$ cat src/rtl/bnn_pkg.sv
// ---------------------------------------------------------------------------
// bnn_pkg
// Shared constants and helpers for the binary neural network datapath.
//   BNN_DW         : width of signed convolution results
//   BNN_W0/BNN_W1  : feature-map side lengths for layer-1 / layer-2 mode
//   POOL_N0/N1     : number of pooled results per map in each mode
//   smax()         : signed maximum of two convolution results
// ---------------------------------------------------------------------------
package bnn_pkg;

    localparam int BNN_DW  = 32;
    localparam int BNN_W0  = 24;
    localparam int BNN_W1  = 8;
    localparam int POOL_N0 = (BNN_W0 / 2) * (BNN_W0 / 2);
    localparam int POOL_N1 = (BNN_W1 / 2) * (BNN_W1 / 2);

    // Both operands are declared signed, so the comparison is a true
    // two's-complement compare and the most negative value cannot overflow.
    function automatic logic signed [BNN_DW-1:0] smax(
        input logic signed [BNN_DW-1:0] a,
        input logic signed [BNN_DW-1:0] b
    );
        return (a >= b) ? a : b;
    endfunction

endpackage

$ cat src/rtl/pool_linebuf.sv
// ---------------------------------------------------------------------------
// pool_linebuf
// Register-file line buffer that carries the horizontal pair maxima of an
// even row forward to the following odd row of the pooling window.
// Ports:
//   clk, rstn : clock and asynchronous active-low reset (clears all entries)
//   we        : write enable
//   waddr     : write entry (col>>1)
//   wdata     : signed data to store
//   raddr     : read entry (col>>1)
//   rdata     : asynchronous read data
// ---------------------------------------------------------------------------
module pool_linebuf
    import bnn_pkg::*;
#(
    parameter int DEPTH = BNN_W0 / 2,
    parameter int DW    = BNN_DW,
    parameter int AW    = $clog2(DEPTH)
) (
    input  logic                 clk,
    input  logic                 rstn,
    input  logic                 we,
    input  logic [AW-1:0]        waddr,
    input  logic signed [DW-1:0] wdata,
    input  logic [AW-1:0]        raddr,
    output logic signed [DW-1:0] rdata
);

    logic signed [DW-1:0] mem_q [DEPTH];

    // Single write port; every entry is cleared on reset so a map that
    // starts after reset never sees stale maxima.
    always_ff @(posedge clk or negedge rstn) begin
        if (!rstn) begin
            for (int i = 0; i < DEPTH; i++) begin
                mem_q[i] <= '0;
            end
        end else if (we) begin
            mem_q[waddr] <= wdata;
        end
    end

    // Read is combinational so the odd-row beat can compare against the
    // stored pair maximum in the same cycle it arrives.
    assign rdata = mem_q[raddr];

endmodule

$ cat src/rtl/pool_bin.sv
// ---------------------------------------------------------------------------
// pool_bin
// 2x2 stride-2 max pooling followed by binarisation of a row-major stream of
// signed convolution results (W0xW0 in mode 0, W1xW1 in mode 1).
// Ports:
//   clk, rstn : clock and asynchronous active-low reset
//   state     : layer mode, sampled on the first beat of each map
//   ivalid    : input beat valid (no backpressure)
//   idone     : marks the final beat of a map, together with ivalid
//   din       : signed convolution result
//   thresh    : signed threshold, present only with POOL_BIN_THRESH_EN
//   ovalid    : one-cycle pulse per pooled result
//   dout      : binarised pooled maximum
//   oidx      : raster index of the pooled result
//   odone     : pulses with the final result of a map
//   err       : sticky framing error (misplaced or missing idone)
// Optional feature macro: POOL_BIN_THRESH_EN
//   defined   : dout = (max >= thresh), thresh latched on the first beat
//   undefined : dout = (max >= 0), taken from the sign bit
// ---------------------------------------------------------------------------
module pool_bin
    import bnn_pkg::*;
#(
    parameter int DW   = BNN_DW,
    parameter int W0   = BNN_W0,
    parameter int W1   = BNN_W1,
    parameter int IDXW = 8
) (
    input  logic                 clk,
    input  logic                 rstn,
    input  logic                 state,
    input  logic                 ivalid,
    input  logic                 idone,
    input  logic signed [DW-1:0] din,
`ifdef POOL_BIN_THRESH_EN
    input  logic signed [DW-1:0] thresh,
`endif
    output logic                 ovalid,
    output logic                 dout,
    output logic [IDXW-1:0]      oidx,
    output logic                 odone,
    output logic                 err
);

    localparam int CW = $clog2(W0);
    localparam int AW = CW - 1;
    localparam logic [CW-1:0] LAST0 = CW'(W0 - 1);
    localparam logic [CW-1:0] LAST1 = CW'(W1 - 1);

    logic [CW-1:0]        col_q, col_d;
    logic [CW-1:0]        row_q, row_d;
    logic                 mode_q, mode_d;
    logic signed [DW-1:0] hold_q, hold_d;
    logic [IDXW-1:0]      cnt_q, cnt_d;
    logic                 ovalid_q, ovalid_d;
    logic                 dout_q, dout_d;
    logic [IDXW-1:0]      oidx_q, oidx_d;
    logic                 odone_q, odone_d;
    logic                 err_q, err_d;

    logic                 firstBeat;
    logic                 modeEff;
    logic [CW-1:0]        lastPos;
    logic                 atLast;
    logic                 earlyDone;
    logic                 accept;
    logic                 lbWe;
    logic                 winDone;
    logic                 winBit;
    logic [AW-1:0]        lbAddr;
    logic signed [DW-1:0] lbRdata;
    logic signed [DW-1:0] winMax;
    logic signed [DW-1:0] colMax;

`ifdef POOL_BIN_THRESH_EN
    logic signed [DW-1:0] thresh_q, thresh_d;
`endif

    pool_linebuf #(
        .DEPTH (W0 / 2),
        .DW    (DW),
        .AW    (AW)
    ) u_linebuf (
        .clk   (clk),
        .rstn  (rstn),
        .we    (lbWe),
        .waddr (lbAddr),
        .wdata (winMax),
        .raddr (lbAddr),
        .rdata (lbRdata)
    );

    // Position decode. On the first beat of a map the mode register has not
    // been loaded yet, so the live state input decides the map size for that
    // beat. A beat carrying idone anywhere except the last position aborts
    // the map and is not allowed to touch the pooling datapath.
    always_comb begin
        firstBeat = (row_q == '0) && (col_q == '0);
        modeEff   = firstBeat ? state : mode_q;
        lastPos   = modeEff ? LAST1 : LAST0;
        atLast    = (row_q == lastPos) && (col_q == lastPos);
        earlyDone = ivalid && idone && !atLast;
        accept    = ivalid && !earlyDone;
        lbAddr    = col_q[CW-1:1];
        winMax    = smax(hold_q, din);
        colMax    = smax(lbRdata, din);
        lbWe      = accept && !row_q[0] && col_q[0];
        winDone   = accept && row_q[0] && col_q[0];
    end

    // Binarisation of the completed window maximum. Without the threshold
    // option zero counts as positive, which is exactly the inverted sign bit.
    always_comb begin
`ifdef POOL_BIN_THRESH_EN
        winBit = (winMax >= thresh_q);
`else
        winBit = ~winMax[DW-1];
`endif
    end

    // Next-state logic. Even-row beats build horizontal pair maxima (first
    // in hold, then in the line buffer); odd-row beats fold in the stored
    // pair and the window closes on the odd column. The last position and an
    // aborted map both return counters and the pooled index to frame start.
    always_comb begin
        col_d    = col_q;
        row_d    = row_q;
        mode_d   = mode_q;
        hold_d   = hold_q;
        cnt_d    = cnt_q;
        ovalid_d = winDone;
        dout_d   = dout_q;
        oidx_d   = oidx_q;
        odone_d  = winDone && atLast;
        err_d    = err_q | earlyDone | (ivalid && atLast && !idone);
`ifdef POOL_BIN_THRESH_EN
        thresh_d = thresh_q;
`endif

        if (ivalid && firstBeat) begin
            mode_d = state;
`ifdef POOL_BIN_THRESH_EN
            thresh_d = thresh;
`endif
        end

        if (ivalid) begin
            if (earlyDone || atLast) begin
                col_d = '0;
                row_d = '0;
            end else if (col_q == lastPos) begin
                col_d = '0;
                row_d = row_q + 1'b1;
            end else begin
                col_d = col_q + 1'b1;
            end
        end

        if (accept && !col_q[0]) begin
            hold_d = row_q[0] ? colMax : din;
        end

        if (winDone) begin
            dout_d = winBit;
            oidx_d = cnt_q;
            cnt_d  = atLast ? '0 : cnt_q + 1'b1;
        end else if (earlyDone) begin
            cnt_d = '0;
        end
    end

    // State registers; everything, including the sticky error flag, is
    // cleared asynchronously so the next beat after reset is position (0,0).
    always_ff @(posedge clk or negedge rstn) begin
        if (!rstn) begin
            col_q    <= '0;
            row_q    <= '0;
            mode_q   <= 1'b0;
            hold_q   <= '0;
            cnt_q    <= '0;
            ovalid_q <= 1'b0;
            dout_q   <= 1'b0;
            oidx_q   <= '0;
            odone_q  <= 1'b0;
            err_q    <= 1'b0;
`ifdef POOL_BIN_THRESH_EN
            thresh_q <= '0;
`endif
        end else begin
            col_q    <= col_d;
            row_q    <= row_d;
            mode_q   <= mode_d;
            hold_q   <= hold_d;
            cnt_q    <= cnt_d;
            ovalid_q <= ovalid_d;
            dout_q   <= dout_d;
            oidx_q   <= oidx_d;
            odone_q  <= odone_d;
            err_q    <= err_d;
`ifdef POOL_BIN_THRESH_EN
            thresh_q <= thresh_d;
`endif
        end
    end

    assign ovalid = ovalid_q;
    assign dout   = dout_q;
    assign oidx   = oidx_q;
    assign odone  = odone_q;
    assign err    = err_q;

endmodule

$ cat config.mk
export PLATFORM = ihp-sg13g2
export DESIGN_NAME = pool_bin
export DESIGN_NICKNAME = d
export VERILOG_FILES = /design/src/rtl/bnn_pkg.sv /design/src/rtl/pool_linebuf.sv /design/src/rtl/pool_bin.sv
export SDC_FILE = /design/constraint.sdc
export NUM_CORES = 1
export LEC_CHECK = 0
export BUFFER_PORTS_ARGS = -buffer_cell sg13g2_buf_2
export CORE_MARGIN = 20
export CORE_UTILIZATION = 27
export CTS_CLUSTER_DIAMETER = 50
export DETAILED_ROUTE_END_ITERATION = 6
export GPL_ROUTABILITY_DRIVEN = 0
export PLACE_DENSITY_LB_ADDON = 0.15
export SYNTH_ARGS = -nofsm -noshare
export SYNTH_HDL_FRONTEND = slang
export SYNTH_SLANG_ARGS = --single-unit
$ cat constraint.sdc
create_clock -name clk -period 1.3 [get_ports clk]
set_input_delay 0.39 -clock clk [delete_from_list [all_inputs] [get_ports clk]]
set_output_delay 0.39 -clock clk [all_outputs]
set_load 0.02 [all_outputs]
==> results.tsv, run 1 <==
stage	metric	value	unit
route	drcViolationCount	0	
floorplan	initial_utilization	28.2	%
timing	hold_violations	0	
clocking	cts.sinks	44	
worst_setup_path	worst-r2r-cell-count	8	
global_routing	use_metal3	6.67	%
route	drt_iter0_drc	62	
floorplan	io_pins	49	
synthesis	syn_area	4300	um2
route	routed-wl-metal3	3640	um
route	vias	1928	
timing	finClkSkew	0.00935	ns
pwr	total_power	2.90	mW
place	placed_cells	310	
timing	setup_ws	-0.00197	ns
timing	setup_violations	5	
pwr	p_leak	649	nW
worst_setup_path	crit_top_cell	buf_2	
floorplan	die_area	27600	um2
finish	fillCellCount	1023	
global_routing	overflow	0	
clocking	cts_buffers	9	
finish	final_util	33.4	%
job	drv_cap	0	
worst_setup_path	r2r_start	row_q[4]	
outcome	violations	negative setup slack	
clocking	path_clk_slew	0.05	ns
place	port_buffers	17	
global_routing	grt_max_degree	9	
pwr	vdd_ir_drop_max	4170	uV
route	wl_per_cell	24.4	um
synthesis	synth_ff_type	dfrbpq_1	
worst_setup_path	critical_path.cell_chain	nor4_2 -> buf_2 -> a21o_2 -> nand4_1 -> buf_2 -> a21oi_2 -> buf_2 -> mux2_1	
clocking	htreeDepth	3	
global_routing	grt_antenna_before_repair	0	
synthesis	syn-mean-instance-area	17.8	um2
synthesis	syn_nets	279	
place	pre_cts_ws	-0.0436	ns
pwr	cellPowerDensity	571	nW/um2
min_path	hold_start	u_linebuf.mem_q[351]	
synthesis	synth_seq_area_share	50.2	%
worst_setup_path	slowest_delay	0.21	ns
timing	drv_fanout	0	
route	ant_nets	0	
timing	fin_crit	1.30	ns
place	dp_hpwl	6170	um
finish	postLayoutCellArea	5080	um2
worst_setup_path	critPathMaxFanout	4	
clocking	cts-root-buf	buf_4	
synthesis	yosys_warnings	1	
worst_setup_path	endpoint_kind	flip-flop	
outcome	status	finished, violations left	
route	routed_via_density	5.90	
clocking	cts_tree	built	
worst_setup_path	required	1.42	ns
floorplan	die_x	166	um
floorplan	row_count	32	
route	wl_metal2	4320	um
clocking	clkLatencyLatePin	0.24	ns
global_routing	track_usage	4.05	%
global_routing	grt_util_metal2	9.89	%
global_routing	grt_pass1_vias	1976	
min_path	whs_endpoint	u_linebuf.mem_q[351]	
finish	instances_no_fill	327	
worst_setup_path	critPathTopFamily	buffers and inverters	
finish	drive_above_1_share	18.7	%
floorplan	taps	0	
route	drtPass1Iterations	4	
floorplan	design.core.area	15200	um2
timing	max_slew.worst_pin.slew	0.265	ns
worst_setup_path	r2r_slack	-0.002	ns
timing	maxSlewViolCount	0	
synthesis	ys_seq_elements	44	
finish	antennaDiodeCount	0	
finish	fin_nets	362	
worst_setup_path	slowest_stage	dfrbpq_2	
route	totalWireLength	7990	um
timing	max_freq	768	MHz
worst_setup_path	crit_path_start_kind	flip-flop	
timing	max_slew_margin	89.4	%
finish	area_growth_syn_to_layout	18.2	%
global_routing	grt.busiest_layer	Metal2	
synthesis	synth.distinct_cells	34	
global_routing	grt_pass1_wl	12600	um
worst_setup_path	critPathArrivalTime	1.42	ns
route	wl_metal4	30	um
worst_setup_path	crit_buf_inv	3	
floorplan	die_y	166	um
worst_setup_path	path_class	reg2reg	
timing	period_share	100	%
place	place_area	4820	um2
synthesis	synth_cells	242	
min_path	hold_class	reg2reg	
clocking	clk_path_buf_depth	2	
timing	rsz0062_at_grt	true	
worst_setup_path	r2r_end	dout	
min_path	hold_depth	2	
global_routing	metal4_usage	0	%
metrics by stage:
step                      setup TNS, ns  hold slack, ns
after detailed placement         -0.443           0.299
final                          -0.00471           0.306
after floorplan                       0           0.270
after global routing              -1.16           0.329
after CTS                             0           0.306
after global placement           -0.780           0.288
cells in the final DEF (no fill, tap or decap), types with 4 or more instances in the layout:
cell type / n
nor4_1: 4
nor4_2: 4
buf_2: 30
a21o_1: 4
nand3_1: 26
buf_1: 48
a21oi_1: 6
inv_1: 13
o21ai_1: 18
nand2b_1: 6
nand4_1: 9
dfrbpq_1: 42
nor2_1: 21
buf_4: 13
nand2_1: 14
mux2_1: 23
nor3_1: 13
buf_8: 4
and2_1: 5
tightest hold or removal path: cells and delay by family (launching register included):
kind | cells | cell delay (ns)
compound gates | 2 | 0.08
flops | 1 | 0.19
where the power goes:
group          total (mW)  internal (mW)  switching, mW
sequential           1.99           1.94         0.0491
clock               0.585          0.264          0.321
combinational       0.329          0.155          0.174
timing repair:
| item | CTS | global route |
|---|---|---|
| setup endpoints to repair | 20 | 30 |
| hold endpoints to repair | 0 | 0 |
| setup buffers | 4 | 1 |
| resized for setup | 5 | 12 |
| hold buffers | 0 | 0 |
| pin swaps | 5 | 13 |
cell families after synthesis:
group | synth area share, %
buf+inv | 5.28
xor+xnor | 1.01
flops | 50.2
mux | 10.6
compound gates | 7.14
simple gates | 25.8
worst max path at each step:
stage	to	start	cells past startpoint
2_1_floorplan	u_linebuf.mem_q[255]	idone	6
3_3_place_gp	dout	row_q[0]	6
3_5_place_dp	dout	row_q[2]	6
4_1_cts	dout	row_q[1]	8
5_1_grt	oidx[6]	row_q[4]	8
6_report	dout	row_q[4]	8
sequential cells by signal, indices dropped and copies added (netlist names):
register / flops
ovalid: 1
hold_q: 1
dout: 1
mode_q: 1
cnt_q: 8
odone: 1
oidx: 8
col_q: 5
row_q: 5
err: 1
u_linebuf.mem_q: 12
synth_stat cells (3+ instances only):
cell type / number / area [um2]
a21o_1: 4 / 50.8
a21oi_1: 7 / 63.5
and2_1: 5 / 45.4
buf_1: 5 / 36.3
buf_2: 3 / 27.2
buf_4: 3 / 43.5
buf_8: 3 / 70.8
dfrbpq_1: 44 / 2160
inv_1: 9 / 49.0
mux2_1: 23 / 417
nand2_1: 14 / 102
nand2b_1: 7 / 63.5
nand3_1: 26 / 236
nand4_1: 9 / 98.0
nor2_1: 21 / 152
nor3_1: 14 / 127
nor4_1: 5 / 54.4
nor4_2: 3 / 65.3
o21ai_1: 18 / 163
metal layers:
| metal | vias to the layer above | part of all wire, % |
|---|---|---|
| Metal1 | 1073 | - |
| Metal2 | 845 | 54 |
| Metal3 | 10 | 46 |
| Metal4 | 0 | 0.38 |
| Metal5 | - | 0 |
cell type report:
| cell class | count | area, um2 | share of cell area (%) |
|---|---|---|---|
| Sequential cell | 44 | 2160 | 42.5 |
| Multi-Input combinational cell | 175 | 1940 | 38.3 |
| Timing Repair Buffer | 86 | 773 | 15.2 |
| Clock buffer | 9 | 131 | 2.57 |
| Inverter | 9 | 49.0 | 0.965 |
| Clock inverter | 4 | 21.8 | 0.429 |
Power figures use the tool's default switching activity.
==> run 2, diff against run 1 <==
Settings changed: CELL_PAD_IN_SITES_DETAIL_PLACEMENT from default to 0, CELL_PAD_IN_SITES_GLOBAL_PLACEMENT from default to 1, CORE_UTILIZATION 27 to 22.
==> results.tsv, run 2 (synthesized netlist as in run 1, its figures left out) <==
stage	metric	value	unit
outcome	status	finished, violations left	
outcome	violations	negative setup slack	
timing	fin_tns_setup	-0.000951	ns
worst_setup_path	path_class	reg2reg	
job	drv_cap	0	
timing	rsz0062_at_grt	true	
finish	antennaDiodeCount	0	
worst_setup_path	required	1.36	ns
floorplan	design.core.area	18900	um2
pwr	total_power	3.23	mW
timing	worst_hold_slack	0.302	ns
place	pre_cts_ws	-0.151	ns
worst_setup_path	crit_path_start_kind	flip-flop	
finish	final_util	27.5	%
global_routing	grt_antenna_before_repair	0	
floorplan	die_x	180	um
route	totalWireLength	8770	um
finish	postLayoutCellArea	5210	um2
place	place_area	4800	um2
timing	setup_violations	1	
finish	area_growth_syn_to_layout	21.2	%
worst_setup_path	critPathArrivalTime	1.36	ns
min_path	hold_class	reg2reg	
route	ant_nets	0	
clocking	path_clk_slew	0.03	ns
clocking	htreeDepth	3	
finish	instances_no_fill	324	
timing	drv_fanout	0	
clocking	ctsHoldBuffers	0	
route	drt_iter0_drc	71	
worst_setup_path	endpoint_kind	flip-flop	
worst_setup_path	critPathMaxFanout	8	
pwr	cellPowerDensity	620	nW/um2
floorplan	die_y	180	um
finish	top_register	u_linebuf.mem_q	
finish	final_cell_mix	45 x buf_1, 41 x dfrbpq_1, 29 x buf_2	
floorplan	io_pins	49	
timing	setup_ws	-0.000951	ns
place	placed_cells	305	
global_routing	grt_pass1_wl	13300	um
clocking	cts-root-buf	buf_8	
floorplan	initial_utilization	22.7	%
global_routing	grt_max_degree	9	
finish	fin_nets	359	
timing	max_slew.worst_pin.slew	0.247	ns
global_routing	overflow	0	
clocking	cts.sinks	44	
route	wl_per_cell	27.1	um
route	drcViolationCount	0	
timing	max_freq	769	MHz
finish	drive_above_1_share	19.1	%
place	port_buffers	17	
clocking	clk_path_buf_depth	2	
timing	maxSlewViolCount	0	
floorplan	die_area	32300	um2
floorplan	row_count	36	
timing	period_share	100	%
place	dp_hpwl	6600	um
clocking	clkLatencyLatePin	0.18	ns
finish	largest_reg_flops	12	
clocking	cts_tree	built	
pwr	p_leak	880	nW
timing	finClkSkew	0.00333	ns
clocking	cts_buffers	9	
global_routing	track_usage	3.79	%
route	vias	1961	
route	drtPass1Iterations	4	
route	routed_via_density	6.05	
timing	fin_crit	1.30	ns
pwr	vdd_ir_drop_max	9430	uV
floorplan	taps	0	
timing	hold_violations	0	
timing	max_slew_margin	90.1	%
finish	final_common_cell	buf_1	
global_routing	grt_pass1_vias	2035	
==> run 2: per-layer routing <==
| layer | vias to the layer above | track usage, % | wire length [um] |
|---|---|---|---|
| Metal5 | - | 0 | 0 |
| Metal2 | 886 | 9.22 | 4780 |
| Metal1 | 1067 | - | - |
| Metal4 | 0 | 0 | 17 |
| Metal3 | 8 | 6.27 | 3980 |
==> run 2: where the power goes <==
part	internal, mW	switching, mW
logic	0.160	0.181
clock network	0.518	0.377
registers	1.95	0.0472
total	2.63	0.605
==> run 2: area by class of cell <==
class	count	area, um2
inverter	9	49.0
clock buffer	9	212
timing repair buffer	83	827
clock inverter	4	21.8
fill	1301	13700
sequential	44	2160
multi-input combinational	175	1940
==> run 2: final timing paths <==
| check | start | endpoint | slack (ns) | cells after the start |
|---|---|---|---|---|
| max in group asynchronous | rstn | row_q[1] | 0.54 | 3 |
| setup / recovery | row_q[4] | oidx[3] | -0.001 | 7 |
| min in group asynchronous | rstn | u_linebuf.mem_q[319] | 0.49 | 1 |
| hold / removal | u_linebuf.mem_q[351] | u_linebuf.mem_q[351] | 0.30 | 2 |
| setup reg to reg | row_q[4] | oidx[3] | -0.001 | 7 |
| hold reg to reg | u_linebuf.mem_q[351] | u_linebuf.mem_q[351] | 0.30 | 2 |
==> run 2: timing repair <==
item / 4_1_cts / 5_1_grt
setup buffers: 1 / 6
endpoints found under the setup margin: 19 / 22
cloned: 0 / 0
pin swaps: 5 / 11
gates resized for setup: 9 / 9
==> run 2: worst max-delay path: stages, from the launching register on <==
cell and delay (ns):
dfrbpq_2 0.19, nor4_2 0.21, a21o_2 0.17, nand4_1 0.11
buf_2 0.12, a21oi_2 0.12, buf_8 0.12, mux2_1 0.16
